## src/rtl/adc_serial_responder.sv

```systemverilog
// Device-side model of the 3-wire serial ADC link: answers a reader's nCS/SClk
// frames with {LeadingZeros zeros, sample} shifted out MSB-first on Data.
module adc_serial_responder #(
  parameter int Width        = 12,
  parameter int LeadingZeros = 4,
  parameter int SyncStages   = 2
) (
  input  logic             Clk,
  input  logic             Reset,
  input  logic             nCS,
  input  logic             SClk,
  output logic             Data,
  output logic             Data_Enable,
  input  logic [Width-1:0] Sample,
  input  logic             Sample_Valid,
  output logic             Sample_Ready,
  output logic             Frame_Done,
  output logic             Frame_Abort,
  output logic [7:0]       Stale_Count
);

  localparam int N    = LeadingZeros + Width;
  localparam int CntW = $clog2(N + 1);

  typedef enum logic [1:0] {IDLE, SHIFT, TAIL} state_t;

  logic [SyncStages-1:0] ncs_sync, sclk_sync, flush;
  logic ncs_prev, sclk_prev, armed;
  logic ncs_s, sclk_s, ncs_fall, ncs_rise, sclk_fall;

  state_t           state_q, state_d;
  logic [N-1:0]     shift_q, shift_d;
  logic [CntW-1:0]  cnt_q, cnt_d;
  logic             de_q, de_d;
  logic             done_q, done_d;
  logic             abort_q, abort_d;
  logic [Width-1:0] pend_q, pend_d;
  logic             pend_full_q, pend_full_d;
  logic [Width-1:0] last_q, last_d;
  logic [7:0]       stale_q, stale_d;
  logic [Width-1:0] frame_src;
  logic             accept;

  // Synchronisers plus one edge-detect flop per line; all reset to idle-high.
  always_ff @(posedge Clk) begin
    // NOTE: state elements use non-blocking assignments so every flop samples
    // the pre-edge value of its neighbours, independent of statement order.
    if (Reset) begin
      ncs_sync  <= '1;
      sclk_sync <= '1;
      ncs_prev  <= 1'b1;
      sclk_prev <= 1'b1;
      flush     <= '0;
      armed     <= 1'b0;
    end else begin
      ncs_sync  <= {ncs_sync[SyncStages-2:0], nCS};
      sclk_sync <= {sclk_sync[SyncStages-2:0], SClk};
      ncs_prev  <= ncs_s;
      sclk_prev <= sclk_s;
      flush     <= {flush[SyncStages-2:0], 1'b1};
      armed     <= armed | (flush[SyncStages-1] & ncs_s);
    end
  end

  assign ncs_s     = ncs_sync[SyncStages-1];
  assign sclk_s    = sclk_sync[SyncStages-1];
  // A frame may only start once a genuine high nCS has been seen after reset,
  // so a reader holding nCS low through reset cannot trigger a false frame.
  assign ncs_fall  = armed & ncs_prev & ~ncs_s;
  assign ncs_rise  = ~ncs_prev & ncs_s;
  assign sclk_fall = sclk_prev & ~sclk_s;

  assign accept    = Sample_Valid & ~pend_full_q;
  assign frame_src = pend_full_q ? pend_q : last_q;

  always_comb begin
    // NOTE: every variable gets a default first so no path leaves it
    // unassigned, which would otherwise infer a latch.
    state_d     = state_q;
    shift_d     = shift_q;
    cnt_d       = cnt_q;
    de_d        = de_q;
    done_d      = 1'b0;
    abort_d     = 1'b0;
    pend_d      = pend_q;
    pend_full_d = pend_full_q;
    last_d      = last_q;
    stale_d     = stale_q;

    if (accept) begin
      pend_d      = Sample;
      pend_full_d = 1'b1;
    end

    case (state_q)
      IDLE: begin
        if (ncs_fall) begin
          shift_d              = '0;
          shift_d[Width-1:0]   = frame_src;
          last_d               = frame_src;
          cnt_d                = CntW'(1);
          de_d                 = 1'b1;
          state_d              = SHIFT;
          // A sample accepted in this same cycle becomes the next pending one.
          pend_full_d          = accept;
          if (!pend_full_q && stale_q != 8'hFF) stale_d = stale_q + 8'd1;
        end
      end
      SHIFT: begin
        if (ncs_rise) begin
          abort_d = 1'b1;
          de_d    = 1'b0;
          state_d = IDLE;
        end else if (sclk_fall) begin
          shift_d = {shift_q[N-2:0], 1'b0};
          if (cnt_q == CntW'(N)) begin
            done_d  = 1'b1;
            state_d = TAIL;
          end else begin
            cnt_d = cnt_q + 1'b1;
          end
        end
      end
      TAIL: begin
        if (ncs_rise) begin
          de_d    = 1'b0;
          state_d = IDLE;
        end
      end
      default: state_d = IDLE;
    endcase
  end

  always_ff @(posedge Clk) begin
    if (Reset) begin
      state_q     <= IDLE;
      shift_q     <= '0;
      cnt_q       <= '0;
      de_q        <= 1'b0;
      done_q      <= 1'b0;
      abort_q     <= 1'b0;
      pend_q      <= '0;
      pend_full_q <= 1'b0;
      last_q      <= '0;
      stale_q     <= '0;
    end else begin
      state_q     <= state_d;
      shift_q     <= shift_d;
      cnt_q       <= cnt_d;
      de_q        <= de_d;
      done_q      <= done_d;
      abort_q     <= abort_d;
      pend_q      <= pend_d;
      pend_full_q <= pend_full_d;
      last_q      <= last_d;
      stale_q     <= stale_d;
    end
  end

  assign Data         = shift_q[N-1];
  assign Data_Enable  = de_q;
  assign Sample_Ready = ~pend_full_q;
  assign Frame_Done   = done_q;
  assign Frame_Abort  = abort_q;
  assign Stale_Count  = stale_q;

endmodule

```

## config.mk

```make
export PLATFORM = ihp-sg13g2
export DESIGN_NAME = adc_serial_responder
export DESIGN_NICKNAME = d
export VERILOG_FILES = /design/src/rtl/adc_serial_responder.sv
export SDC_FILE = /design/constraint.sdc
export NUM_CORES = 1
export LEC_CHECK = 0
export BUFFER_PORTS_ARGS = -buffer_cell sg13g2_buf_2
export CORE_ASPECT_RATIO = 1.2
export CORE_MARGIN = 20
export CORE_UTILIZATION = 43
export DETAILED_ROUTE_END_ITERATION = 10
export PLACE_DENSITY_LB_ADDON = 0.25
export SLEW_MARGIN = 5
export SYNTH_ARGS = -nofsm -noshare
export SYNTH_HDL_FRONTEND = slang
export SYNTH_SLANG_ARGS = --single-unit
```

## constraint.sdc

```tcl
create_clock -name Clk -period 2.2 [get_ports Clk]
set_input_delay 0.55 -clock Clk [delete_from_list [all_inputs] [get_ports Clk]]
set_output_delay 0.55 -clock Clk [all_outputs]
set_load 0.05 [all_outputs]
```

==> results of run 1 <==
-- cells in the mapped netlist, types with 4 or more instances --
cell             count
sg13g2_dfrbpq_1     68
sg13g2_nand2_1      34
sg13g2_a21oi_1      32
sg13g2_nor2_1       31
sg13g2_mux2_1       29
sg13g2_nand3_1      22
sg13g2_o21ai_1      16
sg13g2_buf_1        15
sg13g2_nor3_1       14
sg13g2_nor2b_1      12
sg13g2_a21oi_2       8
sg13g2_nand4_1       8
sg13g2_nor3_2        8
sg13g2_inv_1         7
sg13g2_nand2b_1      6
sg13g2_buf_2         5
sg13g2_or2_1         5
sg13g2_and3_1        4
-- cell families after synthesis --
| family | Yosys count |
|---|---|
| flops | 68 |
| buf+inv | 31 |
| other cells | 1 |
| simple gates | 157 |
| mux | 29 |
| compound gates | 60 |
-- sequential cells by signal, summed over array words and instances, names as in the netlist, 2 cells and up --
| name | flops |
|---|---|
| cnt_q | 5 |
| shift_q | 16 |
| flush | 2 |
| Stale_Count | 8 |
| pend_q | 12 |
| ncs_sync | 2 |
| state_q | 2 |
| sclk_sync | 2 |
| last_q | 12 |
-- worst paths after layout --
| check | start | to | depth (start not counted) |
|---|---|---|---|
| hold reg to reg | flush[0] | flush[1] | 1 |
| hold / removal | flush[0] | flush[1] | 1 |
| setup reg to reg | state_q[0] | shift_q[5] | 7 |
| setup / recovery | state_q[0] | shift_q[5] | 7 |
-- worst reg2reg max path, stage delays in order (launching register included) --
cell             delay, ns
sg13g2_dfrbpq_1       0.22
sg13g2_buf_1          0.17
sg13g2_nor2b_1        0.20
sg13g2_nand3_1        0.31
sg13g2_buf_1          0.22
sg13g2_buf_1          0.17
sg13g2_nand3_1        0.09
sg13g2_a21oi_2        0.06
-- metal layers --
metal | GRT usage, % | share of wire, %
Metal2 | 15.3 | 57
Metal3 | 8.76 | 41
Metal4 | 0 | 1.8
Metal5 | 0 | 0
-- per-stage QoR --
| stage | hold slack [ns] | setup slack (ns) | power (mW) | utilization, % | std cells |
|---|---|---|---|---|---|
| 2_1_floorplan | 0.246 | 0.977 | 1.81 | - | 413 |
| 3_3_place_gp | 0.253 | 0.757 | 1.84 | 49.4 | 449 |
| 3_5_place_dp | 0.262 | 0.700 | 1.84 | 49.4 | 449 |
| 4_1_cts | 0.269 | 0.654 | 2.76 | 52.7 | 478 |
| 5_1_grt | 0.265 | 0.540 | 2.83 | 52.7 | 478 |
| 6_report | 0.264 | 0.642 | 2.75 | 52.7 | 478 |
-- cell type report --
class / count / share of cell area [%]
clock inverter: 12 / 0.886
inverter: 7 / 0.517
multi-input combinational: 246 / 34.8
sequential: 68 / 45.2
clock buffer: 17 / 5.31
tie: 68 / 6.69
timing repair buffer: 60 / 6.62
-- power by group --
group	total (mW)	internal (mW)	switching, mW
logic	0.119	0.0471	0.0719
registers	1.71	1.69	0.0114
clock network	0.922	0.564	0.357
-- placed cells by master (no fill, tap or decap), types with 19 or more instances in the layout --
master	instances
sg13g2_nand2_1	34
sg13g2_tiehi	68
sg13g2_a21oi_1	32
sg13g2_mux2_1	29
sg13g2_inv_1	19
sg13g2_nand3_1	22
sg13g2_buf_1	31
sg13g2_nor2_1	31
sg13g2_buf_2	29
sg13g2_dfrbpq_1	68
==> summary.md, run 1 <==
| Metric | Value |
|---|---|
| Placed instance area | `0.00692 sq mm` |
| DRC violations left | `0` |
| CTS buffer count | `17` |
| First-pass detailed-route iteration total | `4` |
| Full die area | `0.0256 sq mm` |
| Worst slew pin tran | `0.317 ns` |
| Seq cells post-synth | `68` |
| Aggregate global-route resource usage | `5.82%` |
| Netlist area before placement | `0.00618 sq mm` |
| CTS tree | `built` |
| Height of the die | `171 um` |
| Arrival time of data at the critical path endpoint | `1.77 ns` |
| Wl on Metal2 | `5.81 mm` |
| Pwr dens | `372 mW/mm^2` |
| First-pass GRT wire length | `16.7 mm` |
| Number of max-fanout violations in the final report | `1` |
| Post-layout net count | `485` |
| Placeable core area | `0.0140 sq mm` |
| Kind of critical path | `register to register` |
| GRT Residual Overflow | `0` |
| Post-CTS setup-driven buffer insertion count | `0` |
| Xor/xnor share of the synthesized area | `0%` |
| Pin count of the biggest net entering global routing | `17` |
| Buffer cell driving the clock tree root | `sg13g2_buf_4` |
| Total of max-cap violations | `0` |
| Area share of the largest cell type after synthesis | `53.9%` |
| Total length of routed Metal4 wires | `181 um` |
| Ratio of final minimum period to clock period | `70.8%` |
| CP Data Required Time | `2.41 ns` |
| Num rows | `34` |
| Violations in the final reports | `fanout limit` |
| Top cell family by delay on the critical path | `simple AND/OR/NAND/NOR gates` |
| Worst setup slack for register-to-register paths | `0.64 ns` |
| Cell types occupying the most area after synthesis | `sg13g2_dfrbpq_1 (54%), sg13g2_mux2_1 (8.5%), sg13g2_a21oi_1 (4.7%), sg13g2_nand2_1 (4.0%), sg13g2_nor2_1 (3.6%)` |
| Buf/Inv on CP | `3` |
| Total of hold buffers inserted after clock tree synthesis | `0` |
| Count of mapped cells out of synthesis | `346` |
| Area overhead of the layout relative to synthesis | `19.3%` |
| Type of destination of the critical path | `register` |
| Wire length reported by the detailed router | `10.1 mm` |
| Antenna-violating nets left | `0` |
| Number of placed I/O pins | `30` |
| Sequential standard cell area | `0.00333 sq mm` |
| Class of the most critical hold timing path | `register to register` |
| Port buffer count | `29` |
| Number of tapcells | `0` |
| Largest family of logic cells by synthesized area | `simple AND/OR/NAND/NOR gates` |
| Final-layout setup total negative slack | `0 ns` |
| Chip Width | `149 um` |
| Num Clock Sinks | `68` |
| Area leader, netlist | `sg13g2_dfrbpq_1` |
| Area of all placed cells without fillers | `0.00738 sq mm` |
| Clock skew after layout | `0.00544 ns` |
| Mux contribution to synthesized area | `8.51%` |
| DR vias | `2,621` |
| Metal3 Wirelength | `4.12 mm` |
| Diode insertion count for antenna repair | `0` |
| Effective utilization at floorplan | `44.2%` |
| Maximum VDD drop | `0.00419 V` |
| Setup repair after global routing missed its margin | `no` |
| Leakage power | `444 nW` |
| Critical Path Source Type | `register` |
| Crit Path Max Fanout | `8` |
| Sequential share of the synthesized area | `53.9%` |
| Crit path cell chain | `buf_1, nor2b_1, nand3_1, buf_1, buf_1, nand3_1, a21oi_2` |
| Weighted congestion at the end of routability-driven global placement | `0.492` |
| Ratio of cells with drive above 1 in the final layout | `13.6%` |
| Primary FF master, synth | `sg13g2_dfrbpq_1` |
| Min cycle time layout | `1.56 ns` |
| Resize count post-CTS | `0` |
| DR WL/cell | `21.2 um` |
| Peak Freq | `0.642 GHz` |
| Number of unique standard cell types used by synthesis | `32` |
| Syn. warnings | `1` |
| Final hold viol count | `0` |
| Setup violation total in the final timing report | `0` |
| Number of vias per cell after detailed routing | `5.48` |
| Total area of multi-input combinational cells | `0.00257 sq mm` |
| Crit-path max cell delay | `0.31 ns` |
| Post-synthesis simple-gate area fraction | `23.3%` |
| Average cell area after synthesis | `17.9 sq um` |
| Dpl hpwl | `7.58 mm` |
| H-tree depth reported by CTS | `4` |
| Clk slew on worst S/H paths | `0.03 ns` |
| Worst-path cell with the longest stage delay | `sg13g2_nand3_1` |
| Worst slew margin | `87.4%` |
| Vias in the first global route | `2,694` |
| Final-report max-slew violation count | `0` |
| Number of filler instances in the final layout | `803` |
| Number of DRC markers in iteration 0 | `125` |
| Clock latency reported for the late side of the worst-skew pair | `0.34 ns` |
| Fraction of the mapped netlist area in compound gates | `9.71%` |
| Result of the run | `complete, but fails checks` |
| Max Root-Sink Buffers | `2` |
| Most Frequent Cell on Critical Path | `sg13g2_buf_1` |
| Antenna violations before repair | `0` |
Power figures use the tool's default switching activity.
==> inputs of run 2 (changes only) <==
==> constraint.sdc (replaced) <==
create_clock -name Clk -period 1.6 [get_ports Clk]
set_input_delay 0.4 -clock Clk [delete_from_list [all_inputs] [get_ports Clk]]
set_output_delay 0.4 -clock Clk [all_outputs]
set_load 0.05 [all_outputs]
==> summary.md, run 2 (synthesis results as in run 1) <==
| Metric | Value |
|---|---|
| Port buffer count | `29` |
| Num Clock Sinks | `68` |
| Kind of critical path | `register to output port` |
| Total of max-cap violations | `0` |
| Violations in the final reports | `fanout limit` |
| Placed instance area | `0.00695 sq mm` |
| Pin count of the biggest net entering global routing | `17` |
| Min cycle time layout | `1.39 ns` |
| Number of DRC markers in iteration 0 | `98` |
| Wire length reported by the detailed router | `10.0 mm` |
| Worst hold stages | `3` |
| Clock skew after layout | `0.00287 ns` |
| Worst slack at placement | `0.308 ns` |
| Resize count post-CTS | `0` |
| Effective utilization at floorplan | `44.2%` |
| Num rows | `34` |
| Max Root-Sink Buffers | `2` |
| Post-layout net count | `488` |
| First-pass GRT wire length | `16.3 mm` |
| FF-to-FF Start | `ncs_sync[1]` |
| Weighted congestion at the end of routability-driven global placement | `0.497` |
| Number of placed I/O pins | `30` |
| Diode insertion count for antenna repair | `0` |
| Worst r2r dst | `shift_q[10]` |
| DR vias | `2,641` |
| Top cell family by delay on the critical path | `buffers and inverters` |
| Pwr dens | `509 mW/mm^2` |
| First-pass detailed-route iteration total | `4` |
| Aggregate global-route resource usage | `5.66%` |
| Clk slew on worst S/H paths | `0.03 ns` |
| Result of the run | `complete, but fails checks` |
| Vias in the first global route | `2,724` |
| Number of max-fanout violations in the final report | `1` |
| Setup violation total in the final timing report | `0` |
| Height of the die | `171 um` |
| Maximum VDD drop | `0.00480 V` |
| DR WL/cell | `20.8 um` |
| Worst setup slack for register-to-register paths | `0.30 ns` |
| Final-report max-slew violation count | `0` |
| Total of hold buffers inserted after clock tree synthesis | `0` |
| Worst min-delay path startpoint | `Sample[9]` |
| Ratio of final minimum period to clock period | `86.6%` |
| Peak Freq | `0.722 GHz` |
| Area overhead of the layout relative to synthesis | `19.7%` |
| Dpl hpwl | `7.69 mm` |
| Final hold viol count | `0` |
| Worst-path cell with the longest stage delay | `sg13g2_dfrbpq_1` |
| Crit-path max cell delay | `0.25 ns` |
| GRT Residual Overflow | `0` |
| Arrival time of data at the critical path endpoint | `0.99 ns` |
| Antenna violations before repair | `0` |
| Leakage power | `446 nW` |
| Antenna-violating nets left | `0` |
| Type of destination of the critical path | `output port` |
| Worst setup startpoint | `pend_full_q` |
| Worst setup slack after layout | `0.215 ns` |
| CTS buffer count | `17` |
| Area of all placed cells without fillers | `0.00740 sq mm` |
| H-tree depth reported by CTS | `4` |
| Commonest cells after routing, fill and taps aside | `sg13g2_dfrbpq_1 (68), sg13g2_tiehi (68), sg13g2_nand2_1 (34), sg13g2_buf_2 (33), sg13g2_a21oi_1 (32)` |
| Full die area | `0.0256 sq mm` |
| Crit path cell chain | `buf_1, inv_1, buf_2` |
| Clock latency reported for the late side of the worst-skew pair | `0.33 ns` |
| Setup repair after global routing missed its margin | `no` |
| Class of the most critical hold timing path | `input pin to register` |
| Chip Width | `149 um` |
| CTS tree | `built` |
| Worst Hold End | `pend_q[9]` |
| Placeable core area | `0.0140 sq mm` |
| Ratio of cells with drive above 1 in the final layout | `14.3%` |
| DRC violations left | `0` |
| Reg2Reg Depth | `5` |
| Worst slew margin | `87.2%` |
| Post-CTS setup-driven buffer insertion count | `0` |
| Critical Path Source Type | `register` |
| CP Data Required Time | `1.20 ns` |
| Register ranked first by flip-flop count | `shift_q` |
| Number of flip-flops in the largest register | `16` |
| Final-layout setup total negative slack | `0 ns` |
| Crit Path Max Fanout | `6` |
| Number of tapcells | `0` |
| Buffer cell driving the clock tree root | `sg13g2_buf_4` |
| Worst slew pin tran | `0.322 ns` |
| Top flop regs | `shift_q (16), last_q (12), pend_q (12)` |
| Number of vias per cell after detailed routing | `5.49` |
| Buf/Inv on CP | `3` |
[run 2: cell types whose count changed in the layout (fill, tap and decap cells not counted), sizes merged]
cell,previous run,this run
buf,77,80
[run 2: worst max path at each step]
stage	cells after the start	slack [ns]	endpoint
3_3_place_gp	5	0.33	shift_q[5]
5_1_grt	3	0.12	Sample_Ready
2_1_floorplan	4	0.45	Stale_Count[1]
4_1_cts	3	0.19	Sample_Ready
6_report	3	0.21	Sample_Ready
3_5_place_dp	5	0.31	shift_q[10]
[run 2: tightest hold or removal path: cells and delay by family]
family | cells | cell delay, ns
buf+inv | 1 | 0.06
compound gates | 1 | 0.05
simple gates | 1 | 0.03
[run 2: metrics by stage]
stage / power (mW) / utilization (%) / hold WS (ns) / std cells
after global routing: 3.88 / 52.9 / 0.208 / 481
after detailed placement: 2.53 / 49.6 / 0.255 / 452
after floorplan: 2.49 / - / 0.246 / 413
after CTS: 3.80 / 52.9 / 0.223 / 481
final: 3.77 / 52.9 / 0.239 / 481
after global placement: 2.53 / 49.6 / 0.248 / 452
[run 2: layer usage]
metal / wire (um) / part of all wire, % / track usage [%]
Metal5: 1 / 0.010 / 0
Metal3: 4000 / 40 / 8.40
Metal4: 239 / 2.4 / 0
Metal2: 5750 / 58 / 15.0
[run 2: cell type report]
type,count,area [sq um]
fillers,789,6600
multi-input cells,246,2570
clock inverters,12,65.3
flip-flops and latches,68,3330
tie cells,68,494
inverters,7,38.1
clock buffers,17,392
repair buffers,63,517
[run 2: power breakdown]
group / internal (mW) / switching (mW) / total, mW
combinational: 0.0665 / 0.0994 / 0.166
sequential: 2.33 / 0.0156 / 2.35
clock: 0.774 / 0.483 / 1.26
==> inputs of run 3 (changes only) <==
--- a/config.mk
+++ b/config.mk
@@ -5,13 +5,15 @@
 export SDC_FILE = /design/constraint.sdc
 export NUM_CORES = 1
 export LEC_CHECK = 0
+export ABC_AREA = 1
 export BUFFER_PORTS_ARGS = -buffer_cell sg13g2_buf_2
 export CORE_ASPECT_RATIO = 1.2
 export CORE_MARGIN = 20
 export CORE_UTILIZATION = 43
 export DETAILED_ROUTE_END_ITERATION = 10
 export PLACE_DENSITY_LB_ADDON = 0.25
-export SLEW_MARGIN = 5
+export REMOVE_ABC_BUFFERS = 1
+export SLEW_MARGIN = 40
 export SYNTH_ARGS = -nofsm -noshare
 export SYNTH_HDL_FRONTEND = slang
 export SYNTH_SLANG_ARGS = --single-unit
==> summary.md, run 3 <==
| Metric | Value |
|---|---|
| Result of the run | `complete, but fails checks` |
| Violations in the final reports | `fanout limit` |
| Weighted congestion at the end of routability-driven global placement | `0.474` |
| Register ranked first by flip-flop count | `shift_q` |
| Worst slack at placement | `0.348 ns` |
| Number of unique standard cell types used by synthesis | `24` |
| Area share of the largest cell type after synthesis | `56.8%` |
| Clock latency reported for the late side of the worst-skew pair | `0.33 ns` |
| Setup violation total in the final timing report | `0` |
| Peak Freq | `0.800 GHz` |
| Post-layout net count | `512` |
| Total of hold buffers inserted after clock tree synthesis | `0` |
| Number of max-fanout violations in the final report | `1` |
| Worst setup slack after layout | `0.350 ns` |
| Placed Cells incl. Taps | `476` |
| GRT Residual Overflow | `0` |
| Worst-path cell with the longest stage delay | `sg13g2_nand4_1` |
| Post-CTS setup-driven buffer insertion count | `0` |
| Antenna-violating nets left | `0` |
| Area of all placed cells without fillers | `0.00714 sq mm` |
| Number of filler instances in the final layout | `768` |
| Synth cell count leaders | `sg13g2_a21oi_1 (72), sg13g2_dfrbpq_1 (68), sg13g2_o21ai_1 (55)` |
| Ratio of cells with drive above 1 in the final layout | `12.3%` |
| Min cycle time layout | `1.25 ns` |
| Top flop regs | `shift_q (16), last_q (12), pend_q (12)` |
| Area leader, netlist | `sg13g2_dfrbpq_1` |
| Commonest cells after routing, fill and taps aside | `sg13g2_a21oi_1 (72), sg13g2_dfrbpq_1 (68), sg13g2_tiehi (68), sg13g2_o21ai_1 (55), sg13g2_inv_1 (49)` |
| Vias in the first global route | `2,723` |
| Diode insertion count for antenna repair | `0` |
| Average cell area after synthesis | `16.1 sq um` |
| Class of the most critical hold timing path | `input pin to register` |
| Wire length reported by the detailed router | `9.16 mm` |
| Pin count of the biggest net entering global routing | `17` |
| Number of DRC markers in iteration 0 | `102` |
| Crit-path max cell delay | `0.27 ns` |
| Ratio of final minimum period to clock period | `78.1%` |
| Critical Path Source Type | `register` |
| Num rows | `33` |
| Total area of multi-input combinational cells | `0.00207 sq mm` |
| Worst slew margin | `89.2%` |
| H-tree depth reported by CTS | `4` |
| Max Root-Sink Buffers | `2` |
| Total of max-cap violations | `0` |
| Antenna violations before repair | `0` |
| Primary FF master, synth | `sg13g2_dfrbpq_1` |
| Total chip power | `3.81 mW` |
| Effective utilization at floorplan | `44.3%` |
| Sequential standard cell area | `0.00333 sq mm` |
| Clock skew after layout | `0.00214 ns` |
| CTS buffer count | `17` |
| Type of destination of the critical path | `register` |
| Number of tapcells | `0` |
| Final hold slack | `0.223 ns` |
| Port buffer count | `29` |
| First-pass GRT wire length | `15.3 mm` |
| Full die area | `0.0246 sq mm` |
| Clk slew on worst S/H paths | `0.03 ns` |
| Kind of critical path | `register to register` |
| Final-report max-slew violation count | `0` |
| Area overhead of the layout relative to synthesis | `21.6%` |
| Resize count post-CTS | `0` |
| DRC violations left | `0` |
| Final cell count without fillers | `505` |
| DR vias | `2,602` |
| Count of mapped cells out of synthesis | `365` |
| Sequential share of the synthesized area | `56.8%` |
| Final hold viol count | `0` |
| DR WL/cell | `18.1 um` |
| Setup repair after global routing missed its margin | `no` |
| Number of placed I/O pins | `30` |
| Crit Path Max Fanout | `5` |
| Seq cells post-synth | `68` |
| Arrival time of data at the critical path endpoint | `1.46 ns` |
| Crit path cell chain | `nand3_1, nor3_2, nand4_1, buf_1, nand2_1, nand2_1, a21oi_1` |
| Height of the die | `168 um` |
| Aggregate global-route resource usage | `5.49%` |
| Leakage power | `408 nW` |
| Worst slew pin tran | `0.270 ns` |
| Placed instance area | `0.00668 sq mm` |
| Most frequent standard cell in the layout excluding fill and tap cells | `sg13g2_a21oi_1` |
| Maximum VDD drop | `0.00381 V` |
| Pwr dens | `534 mW/mm^2` |
| CTS tree | `built` |
| Final-layout setup total negative slack | `0 ns` |
| CP Data Required Time | `1.81 ns` |
| Cell with the most instances after synthesis | `sg13g2_a21oi_1` |
| Chip Width | `147 um` |
| Placeable core area | `0.0132 sq mm` |
| Netlist area before placement | `0.00587 sq mm` |
| Syn. warnings | `1` |
| Utilization after layout | `53.9%` |
| Most Frequent Cell on Critical Path | `sg13g2_nand2_1` |
| Number of vias per cell after detailed routing | `5.15` |
| Dpl hpwl | `7.00 mm` |
| Number of flip-flops in the largest register | `16` |
| Num Clock Sinks | `68` |
| Buffer cell driving the clock tree root | `sg13g2_buf_4` |
| First-pass detailed-route iteration total | `4` |
| Cell types occupying the most area after synthesis | `sg13g2_dfrbpq_1 (57%), sg13g2_a21oi_1 (11%), sg13g2_o21ai_1 (8.5%), sg13g2_nand2_1 (5.2%), sg13g2_inv_1 (3.4%)` |
## run 3: cell families (layout without fill, tap and decap cells)
logic type / after synthesis / after routing / share of synthesized area (%)
AO/OA/AOI/OAI: 127 / 127 / 19.6
buffers and inverters: 62 / 135 / 7.76
XOR/XNOR: 4 / 4 / 0.989
flip-flops: 68 / 68 / 56.8
AND/OR/NAND/NOR: 103 / 103 / 14.7
other: 1 / 68 / 0.124
## run 3: metal layers
layer | GRT usage (%) | share of wire (%) | routed length [um]
Metal5 | 0 | 0 | 0
Metal2 | 14.3 | 55 | 5020
Metal3 | 8.36 | 42 | 3820
Metal4 | 0 | 3.5 | 325
## run 3: critical path, delay by kind of cell, from the launching register on
kind / cells / cell delay (ns)
buffers and inverters: 1 / 0.16
AND/OR/NAND/NOR: 5 / 0.67
flip-flops: 1 / 0.22
AO/OA/AOI/OAI: 1 / 0.06
## run 3: worst paths after layout
check | slack, ns | depth (start not counted) | end | startpoint
worst min register to register | 0.26 | 1 | flush[1] | flush[0]
worst max-delay path | 0.35 | 7 | Stale_Count[0] | Stale_Count[0]
worst min-delay path | 0.22 | 2 | sclk_sync[0] | SClk
worst max register to register | 0.35 | 7 | Stale_Count[0] | Stale_Count[0]
## run 3: final cells by class
class	count	share of cell area (%)
Sequential cell	68	46.7
Multi-Input combinational cell	234	29.1
Timing Repair Buffer	66	7.81
Tie cell	68	6.92
Clock buffer	17	5.49
Inverter	40	3.13
Clock inverter	12	0.915
## run 3: where the power goes
group,total [mW],switching (mW),internal (mW)
Sequential,2.37,0.0182,2.36
Combinational,0.184,0.121,0.0632
Clock,1.25,0.479,0.775
